The PDK used here is ASAP7 with modified .lib files: the timing, capacitance and power values were changed, while the .lef, .gds and wire RC files are unchanged. All results below are for the modified .lib, and differ from what the original PDK gives.

<file path="src/rtl/mem_debug_bridge.sv">
// Host-link debug bridge: decodes byte-serial W/R commands into single
// override-port memory accesses and returns ACK/NAK or read-data bytes.
module mem_debug_bridge #(
  parameter int unsigned READ_LATENCY = 1,
  parameter int unsigned TIMEOUT      = 1000000
) (
  input  logic        clk,
  input  logic        rst,
  input  logic [7:0]  rxData,
  input  logic        rxValid,
  output logic        rxReady,
  output logic [7:0]  txData,
  output logic        txValid,
  input  logic        txReady,
  output logic        memControl,
  output logic        memRnW,
  output logic [15:0] memAddr,
  output logic [15:0] memDataIn,
  input  logic [15:0] memDataOut,
  output logic        busy
);

  localparam int unsigned TW = $clog2(TIMEOUT + 1);
  localparam int unsigned LW = $clog2(READ_LATENCY + 2);

  localparam logic [7:0] OP_W    = 8'h57;
  localparam logic [7:0] OP_R    = 8'h52;
  localparam logic [7:0] RSP_ACK = 8'h06;
  localparam logic [7:0] RSP_NAK = 8'h15;

  typedef enum logic [2:0] {
    IDLE,
    ARGS,
    MEM_WR,
    MEM_RD,
    TX_HI,
    TX_LO,
    TX_ACK
  } state_t;

  state_t          state_q, state_d;
  logic [2:0]      arg_cnt_q, arg_cnt_d;
  logic            is_wr_q, is_wr_d;
  logic [TW-1:0]   tmo_q, tmo_d;
  logic [LW-1:0]   lat_q, lat_d;
  logic [15:0]     addr_q, addr_d;
  logic [15:0]     wdata_q, wdata_d;
  logic [7:0]      tx_data_q, tx_data_d;
  logic [7:0]      rd_lo_q, rd_lo_d;
  logic [2:0]      arg_pos;
  logic            rx_fire;

  assign rxReady    = ~rst & ((state_q == IDLE) | (state_q == ARGS));
  assign rx_fire    = rxValid & rxReady;
  assign memControl = (state_q == MEM_WR) | (state_q == MEM_RD);
  assign memRnW     = (state_q != MEM_WR);
  assign memAddr    = addr_q;
  assign memDataIn  = wdata_q;
  assign txValid    = (state_q == TX_HI) | (state_q == TX_LO) | (state_q == TX_ACK);
  assign txData     = tx_data_q;
  assign busy       = (state_q != IDLE);

  always_comb begin
    state_d   = state_q;
    arg_cnt_d = arg_cnt_q;
    is_wr_d   = is_wr_q;
    tmo_d     = tmo_q;
    lat_d     = lat_q;
    addr_d    = addr_q;
    wdata_d   = wdata_q;
    tx_data_d = tx_data_q;
    rd_lo_d   = rd_lo_q;
    // Reads skip the two data slots, so both opcodes share one byte-position map.
    arg_pos   = is_wr_q ? arg_cnt_q : arg_cnt_q + 3'd2;

    case (state_q)
      IDLE: begin
        if (rx_fire) begin
          tmo_d = '0;
          if (rxData == OP_W) begin
            arg_cnt_d = 3'd4;
            is_wr_d   = 1'b1;
            state_d   = ARGS;
          end else if (rxData == OP_R) begin
            arg_cnt_d = 3'd2;
            is_wr_d   = 1'b0;
            state_d   = ARGS;
          end else begin
            tx_data_d = RSP_NAK;
            state_d   = TX_ACK;
          end
        end
      end
      ARGS: begin
        if (rx_fire) begin
          tmo_d     = '0;
          arg_cnt_d = arg_cnt_q - 3'd1;
          case (arg_pos)
            3'd4:    addr_d[15:8]  = rxData;
            3'd3:    addr_d[7:0]   = rxData;
            3'd2:    wdata_d[15:8] = rxData;
            3'd1:    wdata_d[7:0]  = rxData;
            default: ;
          endcase
          if (arg_cnt_q == 3'd1) begin
            lat_d   = '0;
            state_d = is_wr_q ? MEM_WR : MEM_RD;
          end
        end else if (tmo_q == TW'(TIMEOUT - 1)) begin
          tmo_d   = '0;
          state_d = IDLE;
        end else begin
          tmo_d = tmo_q + TW'(1);
        end
      end
      MEM_WR: begin
        tx_data_d = RSP_ACK;
        state_d   = TX_ACK;
      end
      MEM_RD: begin
        if (lat_q == LW'(READ_LATENCY)) begin
          tx_data_d = memDataOut[15:8];
          rd_lo_d   = memDataOut[7:0];
          state_d   = TX_HI;
        end else begin
          lat_d = lat_q + LW'(1);
        end
      end
      TX_HI: begin
        if (txReady) begin
          tx_data_d = rd_lo_q;
          state_d   = TX_LO;
        end
      end
      TX_LO: begin
        if (txReady) state_d = IDLE;
      end
      TX_ACK: begin
        if (txReady) state_d = IDLE;
      end
      default: state_d = IDLE;
    endcase
  end

  always_ff @(posedge clk) begin
    if (rst) begin
      state_q   <= IDLE;
      arg_cnt_q <= '0;
      is_wr_q   <= 1'b0;
      tmo_q     <= '0;
      lat_q     <= '0;
      addr_q    <= '0;
      wdata_q   <= '0;
      tx_data_q <= '0;
      rd_lo_q   <= '0;
    end else begin
      state_q   <= state_d;
      arg_cnt_q <= arg_cnt_d;
      is_wr_q   <= is_wr_d;
      tmo_q     <= tmo_d;
      lat_q     <= lat_d;
      addr_q    <= addr_d;
      wdata_q   <= wdata_d;
      tx_data_q <= tx_data_d;
      rd_lo_q   <= rd_lo_d;
    end
  end

endmodule

</file>
<file path="config.mk">
export PLATFORM = asap7
export DESIGN_NAME = mem_debug_bridge
export DESIGN_NICKNAME = d
export VERILOG_FILES = /design/src/rtl/mem_debug_bridge.sv
export SDC_FILE = /design/constraint.sdc
export NUM_CORES = 1
export LEC_CHECK = 0
export BC_NLDM_LIB_FILES = /design/modified/asap7sc7p5t_AO_RVT_FF_nldm_211120.lib /design/modified/asap7sc7p5t_INVBUF_RVT_FF_nldm_220122.lib /design/modified/asap7sc7p5t_OA_RVT_FF_nldm_211120.lib /design/modified/asap7sc7p5t_SIMPLE_RVT_FF_nldm_211120.lib /design/modified/asap7sc7p5t_SEQ_RVT_FF_nldm_220123.lib
export BUFFER_PORTS_ARGS = -buffer_cell BUFx3_ASAP7_75t_R
export CAP_MARGIN = 10
export CORE_UTILIZATION = 52
export CORNER = BC
export CTS_CLUSTER_SIZE = 12
export DETAILED_ROUTE_END_ITERATION = 16
export PLACE_DENSITY = 0.79
export SLEW_MARGIN = 20
export SYNTH_ARGS = -nofsm -noshare
export SYNTH_HDL_FRONTEND = slang
export SYNTH_SLANG_ARGS = --single-unit
</file>
<file path="constraint.sdc">
# times in ps, capacitances in fF
create_clock -name clk -period 180 [get_ports clk]
set_clock_uncertainty 20 [all_clocks]
set_input_delay 45 -clock clk [delete_from_list [all_inputs] [get_ports clk]]
set_output_delay 45 -clock clk [all_outputs]
set_load 10 [all_outputs]
</file>
<file path="asap7_excerpts/config.mk">
# From asap7/config.mk (excerpt)
# The design's config.mk overrides what is set with ?=.
export DONT_USE_CELLS          = *x1p*_ASAP7* *xp*_ASAP7*
export DONT_USE_CELLS          += SDF* ICG*
export MIN_ROUTING_LAYER       ?= M2
export MIN_CLK_ROUTING_LAYER   ?= M4
export MAX_ROUTING_LAYER       ?= M7
</file>
<file path="asap7_excerpts/tech.lef">
# From asap7/lef/asap7_tech_1x_201209.lef (excerpt)
LAYER M1
  TYPE ROUTING ;
  DIRECTION VERTICAL ;
  PITCH 0.036 ;
  WIDTH 0.018 ;
END M1
LAYER M2
  TYPE ROUTING ;
  DIRECTION HORIZONTAL ;
  WIDTH 0.018 ;
  PITCH 0.045 0.036 ;
END M2
LAYER M3
  TYPE ROUTING ;
  DIRECTION VERTICAL ;
  PITCH 0.036 ;
  WIDTH 0.018 ;
END M3
LAYER M4
  TYPE ROUTING ;
  DIRECTION HORIZONTAL ;
  PITCH 0.048 ;
  WIDTH 0.024 ;
END M4
LAYER M5
  TYPE ROUTING ;
  DIRECTION VERTICAL ;
  PITCH 0.048 ;
  WIDTH 0.024 ;
END M5
LAYER M6
  TYPE ROUTING ;
  DIRECTION HORIZONTAL ;
  PITCH 0.064 ;
  WIDTH 0.032 ;
END M6
LAYER M7
  TYPE ROUTING ;
  DIRECTION VERTICAL ;
  PITCH 0.064 ;
  WIDTH 0.032 ;
  TYPE ROUTING ;
  DIRECTION VERTICAL ;
END M7
# From asap7/lef/asap7sc7p5t_28_R_1x_220121a.lef (excerpt)
SITE asap7sc7p5t
  CLASS CORE ;
  SIZE 0.054 BY 0.270 ;
END asap7sc7p5t
</file>
<file path="asap7_excerpts/setRC.tcl">
# From asap7/setRC.tcl (excerpt)
# Resistance in kohm and capacitance in fF, per um of wire. Final timing uses extracted values instead.
set_layer_rc -layer M2 -resistance 4.62311E-02 -capacitance 1.84542E-01
set_layer_rc -layer M3 -resistance 3.63251E-02 -capacitance 1.53955E-01
set_layer_rc -layer M4 -resistance 2.03083E-02 -capacitance 1.89434E-01
set_layer_rc -layer M5 -resistance 1.93005E-02 -capacitance 1.71593E-01
set_layer_rc -layer M6 -resistance 1.18619E-02 -capacitance 1.76146E-01
set_layer_rc -layer M7 -resistance 1.25311E-02 -capacitance 1.47030E-01
set_wire_rc -signal -resistance 3.23151E-02 -capacitance 1.73323E-01
set_wire_rc -clock -resistance 5.13971E-02 -capacitance 1.44549E-01
</file>
<file path="asap7_excerpts/modified/cells.lib">
/* modified .lib (not the original values) */
/* Excerpt of the modified library that the flow read. It holds, for a selection of cell families,
   the type with the most total area after synthesis. It also covers part of the worst setup path
   after synthesis. Some of that path's arcs have their delay table, with only the index points near
   the path's slews and loads. Where several tables fit an arc's edges, the slowest sets its delay;
   tables that set no delay on this path are left out. The other tables are samples, cut to their
   first index points. Units and nominal conditions, the same in each file, are given once.
   Everything else is left out. */
/* /design/modified/asap7sc7p5t_AO_RVT_FF_nldm_211120.lib (modified) */
library (asap7sc7p5t_AO_RVT_FF_nldm_211120) {
  delay_model : table_lookup;
  capacitive_load_unit (1,ff);
  leakage_power_unit : "1pW";
  time_unit : "1ps";
  voltage_unit : "1V";
  input_threshold_pct_fall : 50;
  input_threshold_pct_rise : 50;
  nom_voltage : 0.77;
  output_threshold_pct_fall : 50;
  output_threshold_pct_rise : 50;
  slew_lower_threshold_pct_fall : 10;
  slew_lower_threshold_pct_rise : 10;
  slew_upper_threshold_pct_fall : 90;
  slew_upper_threshold_pct_rise : 90;
  lu_table_template (delay_template_7x7_x1) {
    variable_1 : input_net_transition;
    variable_2 : total_output_net_capacitance;
  }
  cell (AO21x1_ASAP7_75t_R) {
    area : 0.08748;
    leakage_power () {
      value : 101.699;
    }
    pin (Y) {
      direction : output;
      function : "(A1 * A2) + (B)";
      max_capacitance : 46.08;
    }
    pin (A1) {
      direction : input;
      capacitance : 0.632408;
      rise_capacitance : 0.632408;
      fall_capacitance : 0.623829;
    }
    pin (A2) {
      direction : input;
      capacitance : 0.646856;
      rise_capacitance : 0.646856;
      fall_capacitance : 0.646681;
    }
    pin (B) {
      direction : input;
      capacitance : 0.647152;
      rise_capacitance : 0.639354;
      fall_capacitance : 0.647152;
    }
  }
  cell (AO221x1_ASAP7_75t_R) {
    area : 0.1458;
    pin (Y) {
      direction : output;
      function : "(A1 * A2) + (B1 * B2) + (C)";
      max_capacitance : 46.08;
      timing () {
        related_pin : "C";
        timing_sense : positive_unate;
        timing_type : combinational;
        when : "(A1 * !A2 * !B1 * !B2)";
        cell_rise (delay_template_7x7_x1) {
          index_1 ("20, 40");
          index_2 ("0.72, 1.44");
          values ( \
            "12.8839, 14.4911", \
            "15.7431, 17.3975" \
          );
        }
      }
    }
    pin (A1) {
      direction : input;
      capacitance : 0.534886;
      rise_capacitance : 0.527218;
      fall_capacitance : 0.534886;
    }
    pin (A2) {
      direction : input;
      capacitance : 0.500016;
      rise_capacitance : 0.497115;
      fall_capacitance : 0.500016;
    }
    pin (B1) {
      direction : input;
      capacitance : 0.581844;
      rise_capacitance : 0.581829;
      fall_capacitance : 0.581844;
    }
    pin (B2) {
      direction : input;
      capacitance : 0.548338;
      rise_capacitance : 0.548338;
      fall_capacitance : 0.543161;
    }
    pin (C) {
      direction : input;
      capacitance : 0.5451;
      rise_capacitance : 0.537222;
      fall_capacitance : 0.5451;
    }
  }
}
/* /design/modified/asap7sc7p5t_INVBUF_RVT_FF_nldm_220122.lib (modified) */
library (asap7sc7p5t_INVBUF_RVT_FF_nldm_211120) {
  lu_table_template (delay_template_7x7_x1) {
    variable_1 : input_net_transition;
    variable_2 : total_output_net_capacitance;
  }
  cell (BUFx2_ASAP7_75t_R) {
    area : 0.0729;
    leakage_power () {
      value : 104.374;
    }
    pin (Y) {
      direction : output;
      function : "A";
      max_capacitance : 92.16;
      timing () {
        related_pin : "A";
        timing_sense : positive_unate;
        timing_type : combinational;
        cell_rise (delay_template_7x7_x1) {
          index_1 ("5, 10, 20");
          index_2 ("1.44, 2.88, 5.76, 11.52, 23.04");
          values ( \
            "8.85477, 10.4506, 13.2804, 18.6348, 29.1606", \
            "9.91875, 11.5105, 14.342, 19.6954, 30.2184", \
            "11.8043, 13.3861, 16.2104, 21.5631, 32.0936" \
          );
        }
      }
    }
    pin (A) {
      direction : input;
      capacitance : 0.455863;
      rise_capacitance : 0.455863;
      fall_capacitance : 0.455598;
    }
  }
  cell (INVx1_ASAP7_75t_R) {
    area : 0.04374;
    leakage_power () {
      value : 52.1859;
    }
    pin (Y) {
      direction : output;
      function : "!A";
      max_capacitance : 46.08;
      timing () {
        related_pin : "A";
        timing_sense : negative_unate;
        timing_type : combinational;
        cell_fall (delay_template_7x7_x1) {
          index_1 ("10, 20");
          index_2 ("2.88, 5.76, 11.52");
          values ( \
            "9.09576, 14.3797, 25.0046", \
            "11.4871, 16.9994, 27.5483" \
          );
        }
      }
    }
    pin (A) {
      direction : input;
      capacitance : 0.711065;
      rise_capacitance : 0.711025;
      fall_capacitance : 0.711065;
    }
  }
}
/* /design/modified/asap7sc7p5t_OA_RVT_FF_nldm_211120.lib (modified) */
library (asap7sc7p5t_OA_RVT_FF_nldm_211120) {
  lu_table_template (delay_template_7x7_x1) {
    variable_1 : input_net_transition;
    variable_2 : total_output_net_capacitance;
  }
  power_lut_template (power_template_7x7_x1) {
    variable_1 : input_transition_time;
    variable_2 : total_output_net_capacitance;
  }
  cell (OA211x2_ASAP7_75t_R) {
    area : 0.11664;
    leakage_power () {
      value : 131.844;
    }
    pin (Y) {
      direction : output;
      function : "(A1 * B * C) + (A2 * B * C)";
      max_capacitance : 92.16;
      timing () {
        related_pin : "B";
        timing_sense : positive_unate;
        timing_type : combinational;
        when : "(A1 * !A2 * C)";
        cell_rise (delay_template_7x7_x1) {
          index_1 ("5, 10, 20");
          index_2 ("1.44, 2.88");
          values ( \
            "10.9919, 12.5725", \
            "11.5526, 13.1326", \
            "12.7269, 14.3072" \
          );
        }
      }
      internal_power () {
        related_pin : "C";
        when : "(!A1 * A2 * B)";
        rise_power (power_template_7x7_x1) {
          index_1 ("5, 10, 20");
          index_2 ("1.44, 2.88, 5.76");
          values ( \
            "0.246708, 0.253158, 0.263085", \
            "0.244421, 0.250652, 0.260664", \
            "0.241581, 0.246845, 0.249915" \
          );
        }
      }
    }
    pin (A1) {
      direction : input;
      capacitance : 0.443756;
      rise_capacitance : 0.440044;
      fall_capacitance : 0.443756;
    }
    pin (A2) {
      direction : input;
      capacitance : 0.467744;
      rise_capacitance : 0.467455;
      fall_capacitance : 0.467744;
    }
    pin (B) {
      direction : input;
      capacitance : 0.358354;
      rise_capacitance : 0.358354;
      fall_capacitance : 0.352839;
    }
    pin (C) {
      direction : input;
      capacitance : 0.366754;
      rise_capacitance : 0.366754;
      fall_capacitance : 0.360096;
    }
  }
}
/* /design/modified/asap7sc7p5t_SIMPLE_RVT_FF_nldm_211120.lib (modified) */
library (asap7sc7p5t_SIMPLE_RVT_FF_nldm_250407) {
  lu_table_template (delay_template_7x7) {
    variable_1 : input_net_transition;
    variable_2 : total_output_net_capacitance;
  }
  power_lut_template (power_template_7x7) {
    variable_1 : input_transition_time;
    variable_2 : total_output_net_capacitance;
  }
  cell (AND2x2_ASAP7_75t_R) {
    area : 0.08748;
    cell_leakage_power : 118.806;
    leakage_power () {
      value : 118.806;
    }
    pin (Y) {
      direction : output;
      function : "(A * B)";
      max_capacitance : 92.16;
    }
    pin (A) {
      direction : input;
      capacitance : 0.458077;
      rise_capacitance : 0.458077;
      fall_capacitance : 0.448931;
    }
    pin (B) {
      direction : input;
      capacitance : 0.467379;
      rise_capacitance : 0.466673;
      fall_capacitance : 0.467379;
    }
  }
  cell (AND3x1_ASAP7_75t_R) {
    area : 0.08748;
    pin (Y) {
      direction : output;
      function : "(A * B * C)";
      max_capacitance : 46.08;
      timing () {
        related_pin : "C";
        timing_sense : positive_unate;
        timing_type : combinational;
        cell_rise (delay_template_7x7) {
          index_1 ("10, 20");
          index_2 ("0.72, 1.44");
          values ( \
            "16.7358, 19.18", \
            "17.8624, 20.3149" \
          );
        }
      }
    }
    pin (A) {
      direction : input;
      capacitance : 0.529191;
      rise_capacitance : 0.528462;
      fall_capacitance : 0.529191;
    }
    pin (B) {
      direction : input;
      capacitance : 0.496082;
      rise_capacitance : 0.496082;
      fall_capacitance : 0.487034;
    }
    pin (C) {
      direction : input;
      capacitance : 0.522788;
      rise_capacitance : 0.522788;
      fall_capacitance : 0.513117;
    }
  }
  cell (NAND2x1_ASAP7_75t_R) {
    area : 0.08748;
    cell_leakage_power : 63.5298;
    leakage_power () {
      value : 63.5298;
    }
    pin (Y) {
      direction : output;
      function : "(!A) + (!B)";
      max_capacitance : 46.08;
      timing () {
        related_pin : "A";
        timing_sense : negative_unate;
        timing_type : combinational;
        cell_rise (delay_template_7x7) {
          index_1 ("20, 40");
          index_2 ("2.88, 5.76");
          values ( \
            "17.0752, 24.0712", \
            "22.6405, 30.4759" \
          );
        }
      }
      internal_power () {
        related_pin : "B";
        rise_power (power_template_7x7) {
          index_1 ("5, 10");
          index_2 ("0.72, 1.44");
          values ( \
            "0.212373, 0.232193", \
            "0.193697, 0.210893" \
          );
        }
      }
    }
    pin (A) {
      direction : input;
      capacitance : 0.820025;
      rise_capacitance : 0.820025;
      fall_capacitance : 0.794436;
    }
    pin (B) {
      direction : input;
      capacitance : 0.821218;
      rise_capacitance : 0.819994;
      fall_capacitance : 0.821218;
    }
  }
  cell (NOR2x1_ASAP7_75t_R) {
    area : 0.08748;
    cell_leakage_power : 51.3776;
    leakage_power () {
      value : 51.3776;
    }
    pin (Y) {
      direction : output;
      function : "(!A * !B)";
      max_capacitance : 46.08;
      timing () {
        related_pin : "A";
        timing_sense : negative_unate;
        timing_type : combinational;
        cell_rise (delay_template_7x7) {
          index_1 ("5, 10, 20");
          index_2 ("0.72, 1.44, 2.88");
          values ( \
            "5.69748, 7.28375, 10.3863", \
            "6.72087, 8.35777, 11.4758", \
            "8.03932, 9.99096, 13.4556" \
          );
        }
      }
    }
    pin (A) {
      direction : input;
      capacitance : 0.762608;
      rise_capacitance : 0.736925;
      fall_capacitance : 0.762608;
    }
    pin (B) {
      direction : input;
      capacitance : 0.772933;
      rise_capacitance : 0.772933;
      fall_capacitance : 0.771561;
    }
  }
  cell (OR3x1_ASAP7_75t_R) {
    area : 0.08748;
    cell_leakage_power : 57.5173;
    leakage_power () {
      value : 57.5173;
    }
    pin (Y) {
      direction : output;
      function : "(A) + (B) + (C)";
      max_capacitance : 46.08;
    }
    pin (A) {
      direction : input;
      capacitance : 0.464123;
      rise_capacitance : 0.464123;
      fall_capacitance : 0.463252;
    }
    pin (B) {
      direction : input;
      capacitance : 0.435363;
      rise_capacitance : 0.427037;
      fall_capacitance : 0.435363;
    }
    pin (C) {
      direction : input;
      capacitance : 0.45885;
      rise_capacitance : 0.449546;
      fall_capacitance : 0.45885;
    }
  }
  cell (OR4x1_ASAP7_75t_R) {
    area : 0.10206;
    pin (Y) {
      direction : output;
      function : "(A) + (B) + (C) + (D)";
      max_capacitance : 46.08;
      timing () {
        related_pin : "A";
        timing_sense : positive_unate;
        timing_type : combinational;
        cell_fall (delay_template_7x7) {
          index_1 ("40, 80, 160");
          index_2 ("2.88, 5.76");
          values ( \
            "33.887, 41.0205", \
            "40.3716, 47.6051", \
            "50.7065, 57.9614" \
          );
        }
      }
    }
    pin (A) {
      direction : input;
      capacitance : 0.46642;
      rise_capacitance : 0.46642;
      fall_capacitance : 0.46532;
    }
    pin (B) {
      direction : input;
      capacitance : 0.435688;
      rise_capacitance : 0.427522;
      fall_capacitance : 0.435688;
    }
    pin (C) {
      direction : input;
      capacitance : 0.434757;
      rise_capacitance : 0.425763;
      fall_capacitance : 0.434757;
    }
    pin (D) {
      direction : input;
      capacitance : 0.447615;
      rise_capacitance : 0.437836;
      fall_capacitance : 0.447615;
    }
  }
  cell (XNOR2x2_ASAP7_75t_R) {
    area : 0.16038;
    cell_leakage_power : 142.016;
    leakage_power () {
      value : 142.016;
    }
    pin (Y) {
      direction : output;
      function : "(A * B) + (!A * !B)";
      max_capacitance : 92.16;
      timing () {
        related_pin : "A";
        timing_sense : non_unate;
        timing_type : combinational;
        cell_rise (delay_template_7x7) {
          index_1 ("5, 10, 20");
          index_2 ("1.44, 2.88, 5.76");
          values ( \
            "11.6118, 12.8815, 15.1612", \
            "12.2588, 13.5316, 15.8089", \
            "13.3912, 14.6624, 16.9456" \
          );
        }
      }
    }
    pin (A) {
      direction : input;
      capacitance : 1.03895;
      rise_capacitance : 1.0328;
      fall_capacitance : 1.03895;
    }
    pin (B) {
      direction : input;
      capacitance : 0.973766;
      rise_capacitance : 0.973766;
      fall_capacitance : 0.881488;
    }
  }
}
/* /design/modified/asap7sc7p5t_SEQ_RVT_FF_nldm_220123.lib (modified) */
library (asap7sc7p5t_SEQ_RVT_FF_nldm_220123) {
  lu_table_template (delay_template_7x7) {
    variable_1 : input_net_transition;
    variable_2 : total_output_net_capacitance;
  }
  power_lut_template (passive_power_template_7x1) {
    variable_1 : input_transition_time;
  }
  cell (DFFHQNx1_ASAP7_75t_R) {
    area : 0.2916;
    leakage_power () {
      value : 129.6;
    }
    pin (QN) {
      direction : output;
      function : "IQN";
      max_capacitance : 46.08;
      timing () {
        related_pin : "CLK";
        timing_sense : non_unate;
        timing_type : rising_edge;
        cell_rise (delay_template_7x7) {
          index_1 ("5, 10");
          index_2 ("0.72, 1.44");
          values ( \
            "27.679, 30.4107", \
            "28.9688, 31.6678" \
          );
        }
      }
    }
    pin (CLK) {
      direction : input;
      capacitance : 0.396728;
      rise_capacitance : 0.393261;
      fall_capacitance : 0.396728;
      internal_power () {
        when : "(!D * !QN)";
        fall_power (passive_power_template_7x1) {
          index_1 ("5, 10, 20");
          values ( \
            "0.722639, 0.716806, 0.711614" \
          );
        }
      }
    }
    pin (D) {
      direction : input;
      capacitance : 0.472226;
      rise_capacitance : 0.472226;
      fall_capacitance : 0.470635;
    }
    ff (IQN,IQNN) {
      clocked_on : "CLK";
      next_state : "!D";
    }
  }
}
</file>
# results with the modified .lib
## Use of the excerpt's cells after synthesis

Cells by type:

| library cell | count | area of all instances (um^2) |
|---|---|---|
| DFFHQNx1 | 77 | 22.453 |
| OA211x2 | 52 | 6.065 |
| NAND2x1 | 59 | 5.161 |
| BUFx2 | 69 | 5.030 |
| INVx1 | 78 | 3.412 |
| OR3x1 | 20 | 1.750 |
| AND2x2 | 14 | 1.225 |
| AND3x1 | 13 | 1.137 |
| AO21x1 | 13 | 1.137 |
| NOR2x1 | 12 | 1.050 |
| AO221x1 | 6 | 0.875 |
| OR4x1 | 8 | 0.816 |
| XNOR2x2 | 4 | 0.642 |
| types not in the excerpt (26) | 83 | 9.856 |
| total | 508 | 60.609 |

## Slew, load and delay along the worst setup path after synthesis

Ideal clock, no wire load.

| launch | value |
|---|---|
| path kind | register -> register |
| launch clock arrival | 0.0 ps |

Arcs:

| library cell | arc | edges | input transition (ps) | fanout | output load (fF) | arc delay (ps) | output arrival (ps) |
|---|---|---|---|---|---|---|---|
| DFFHQNx1 | CLK->QN | rise->rise | 0.0 | 1 | 0.46 | 25.4 | 25.4 |
| BUFx2 | A->Y | rise->rise | 8.9 | 10 | 6.11 | 14.4 | 39.8 |
| AND3x1 | C->Y | rise->rise | 14.5 | 2 | 1.17 | 18.8 | 58.6 |
| INVx1 | A->Y | rise->fall | 11.0 | 2 | 10.47 | 23.3 | 81.9 |
| OR4x1 | A->Y | fall->fall | 41.9 | 6 | 3.54 | 35.8 | 117.7 |
| NAND2x1 | A->Y | fall->rise | 21.7 | 8 | 4.22 | 20.8 | 138.6 |
| AO221x1 | C->Y | rise->rise | 29.2 | 1 | 0.36 | 13.4 | 152.0 |
| OA211x2 | B->Y | rise->rise | 5.6 | 1 | 0.46 | 10.0 | 161.9 |
| BUFx2 | A->Y | rise->rise | 4.5 | 1 | 0.47 | 7.7 | 169.6 |

| end of the path | value |
|---|---|
| data arrival time | 169.6 ps |
| data required time | 147.9 ps |
| path slack | -21.7 ps |

# results with the modified .lib
==> summary.txt <==
Run status
  • Status: finished with violations
  • Failing checks: setup timing

Die
  • # IOs: 73
  • Core ar.: 113 µm²
  • Die Y: 12.8 µm
  • Die area: 164 µm²
  • Initial Util: 53.6%
  • Cell Rows: 39
  • DIE WIDTH: 12.8 µm

Detailed routing
  • ANT nets after route: 0
  • Initial DRC count: 76
  • DRC Markers: 0
  • M2 WL: 444 µm
  • M4 wire length: 135 µm
  • Via density: 6.65
  • Wire length on M3: 571 µm
  • DRT Pass-1 Iters: 4
  • Vias post-DR: 4448
  • WL/cell: 1.78 µm
  • Total Routed Length: 1190 µm

Clock network
  • Hold_buf cts: 0
  • H-tree depth: 3
  • Clk pin slew, worst setup/hold paths: 10 ps
  • Clk root buf: BUFx4
  • CTS buffer count: 9
  • CTS sink cnt: 77
  • Clock tree from TritonCTS: done
  • Worst-skew pair later-pin latency: 30 ps
  • Max clock buf depth: 2

Synth
  • Synthesized area: 60.6 µm²
  • Asr flop ratio synth: 0%
  • Yosys cell types: 39
  • Yosys warns: 1
  • Ys flop type: DFFHQNx1
  • Syn_nets: 536
  • Syn Area/Cell: 0.119 µm²
  • Post-synthesis register bit count: 77
  • Cells after synthesis: 508
  • Sequential cell area fraction in the yosys report: 37.0%

Layout
  • Final instance area: 72.8 µm²
  • Fraction of layout cells with a size suffix above 1: 49.1%
  • Layout area overhead: 20.2%
  • Nets: 616
  • Ant. Diodes: 0
  • Layout fillers: 583

Power and ir drop
  • Pleak: 0.0568 µW
  • Max VDD drop: 21.9 mV
  • PwrDens: 30300 nW/µm²

STA
  • Hold Fails Final Rpt: 0
  • Highest clock rate: 5530 MHz
  • Pins Over Slew Limit: 0
  • RSZ-0062 raised after global routing: true
  • TNS Setup: -1.89 ps
  • Final setup viols: 3
  • Final min period: 181 ps
  • Tightest Pin Transition: 56.7 ps
  • Hold Slack: 3.93 ps
  • Max transition margin: 82.3%
  • Tcrit/Tclk final: 100%
  • Final worst setup slack: -0.845 ps

Hold path
  • Min-Delay Path Class: input port to flop

Place
  • Worst slack, placed: -6.48 ps
  • RePlAce Congestion: 0.559
  • Area after DPL: 69.6 µm²
  • HPWL after detailed placement: 887 µm
  • I/O Buffers: 72

Global route
  • First-pass GRT wire length: 1930 µm
  • Total Routing Usage GR: 8.98%
  • GRT overflow: 0
  • Largest net degree at the start of global routing: 46
  • Vias in the first global route: 4367

Critical path
  • Type of origin of the critical path: flop
  • Crit-path slowest cell: OR4x1
  • Crit path max-delay family: simple AND/OR/NAND/NOR gates
  • WP buf/inv: 0
  • Setup Crit Path Kind: flop to flop
  • Worst path required time: 186 ps
  • CP arrival: 186 ps
  • Worst path max stage delay: 31 ps
  • CP Max Fanout: 5
  • Setup crit end kind: flop
  • Critical-path cell list: OR2x2 -> OR5x1 -> OR4x1 -> AO221x2 -> OR3x1 -> AND3x1

Flow run
  • Max Cap Viol: 0
synth_stat cells, types with 2 or more instances:
master | number | area (µm²)
INVx1 | 78 | 3.41
DFFHQNx1 | 77 | 22.5
BUFx2 | 69 | 5.03
NAND2x1 | 59 | 5.16
OA211x2 | 52 | 6.07
OR3x1 | 20 | 1.75
OA21x2 | 16 | 1.63
AND2x2 | 14 | 1.22
AND3x1 | 13 | 1.14
AO21x1 | 13 | 1.14
OR2x2 | 13 | 1.14
NOR2x1 | 12 | 1.05
OR4x1 | 8 | 0.816
OAI21x1 | 7 | 0.816
AO221x1 | 6 | 0.875
AO221x2 | 6 | 0.962
BUFx3 | 5 | 0.437
AND4x1 | 4 | 0.408
AOI21x1 | 4 | 0.467
OR5x1 | 4 | 0.467
XNOR2x2 | 4 | 0.642
AND2x4 | 3 | 0.437
XOR2x2 | 3 | 0.481
INVx2 | 2 | 0.117
NOR3x1 | 2 | 0.321
timing repair:
action	in CTS	in global routing
pin swaps	1	10
resized for setup	6	9
gates cloned	0	1
setup endpoints to repair	11	23
setup buffers	4	7
cells in the final DEF, fill, tap and decap left out, drive strengths merged, types with 13 or more instances in the layout:
| cell type | n |
|---|---|
| AND2 | 18 |
| AND3 | 13 |
| AO21 | 13 |
| BUF | 156 |
| DFFHQN | 77 |
| INV | 81 |
| NAND2 | 59 |
| OA21 | 16 |
| OA211 | 52 |
| OR2 | 14 |
| OR3 | 22 |
state kept, by name (all words and copies together) (netlist names):
register and count:
lat_q 2, memAddr 16, txData 8, rd_lo_q 8, tmo_q 20, memDataIn 16
arg_cnt_q 3, state_q 3, is_wr_q 1
area by class of cell:
cell class | instances | area (µm²) | area share [%]
Sequential cell | 77 | 22.5 | 30.9
Inverter | 80 | 3.65 | 5.01
Clock buffer | 13 | 1.47 | 2.02
Multi-Input combinational cell | 277 | 29.7 | 40.8
Timing Repair Buffer | 143 | 13.2 | 18.1
Tap cell | 78 | 2.27 | 3.12
Clock inverter | 1 | 0.0583 | 0.0801
through the flow:
step,util [%],instances,power [µW]
3_5_place_dp,61.5,643,1810
5_1_grt,64.4,669,2270
2_1_floorplan,-,508,1630
6_report,64.4,669,2210
3_3_place_gp,61.5,643,1800
4_1_cts,63.4,661,2170
worst register-to-register path, stage delays in order, from the launching register on:
cell and delay [ps]:
DFFHQNx1 29, OR2x2 16, OR5x1 27, OR4x1 31, AO221x2 23, OR3x1 19, AND3x1 11
path summary, 6_finish.rpt:
check                      from    endpoint  slack (ps)  cells past startpoint
hold reg to reg        lat_q[1]    lat_q[1]          14                      1
setup / recovery      tmo_q[18]  state_q[1]        -0.8                      6
setup reg to reg      tmo_q[18]  state_q[1]        -0.8                      6
hold / removal    memDataOut[5]  rd_lo_q[5]           4                      2
logic make-up after synthesis:
kind of cell,Yosys count,share of synthesized area [%]
AO/OA/AOI/OAI,111,21.8
XOR/XNOR,7,1.85
buffers and inverters,155,15.1
flip-flops,77,37.0
AND/OR/NAND/NOR,158,24.2
power by group:
| group | total, µW | internal, µW | switching (µW) |
|---|---|---|---|
| logic | 1080 | 527 | 556 |
| registers | 787 | 752 | 35.1 |
| clock network | 337 | 166 | 171 |
| total | 2210 | 1440 | 763 |
per-layer routing:
| layer | share of wire, % | vias to the layer above | GRT usage (%) |
|---|---|---|---|
| M6 | 0 | 0 | 0 |
| M4 | 11 | 44 | 4.42 |
| M5 | 3.4 | 0 | 2.53 |
| M1 | - | 1809 | - |
| M3 | 48 | 252 | 17.7 |
| M2 | 37 | 2343 | 19.4 |
| M7 | 0 | - | 0 |
Note: power is estimated with default switching activity, not from simulation.
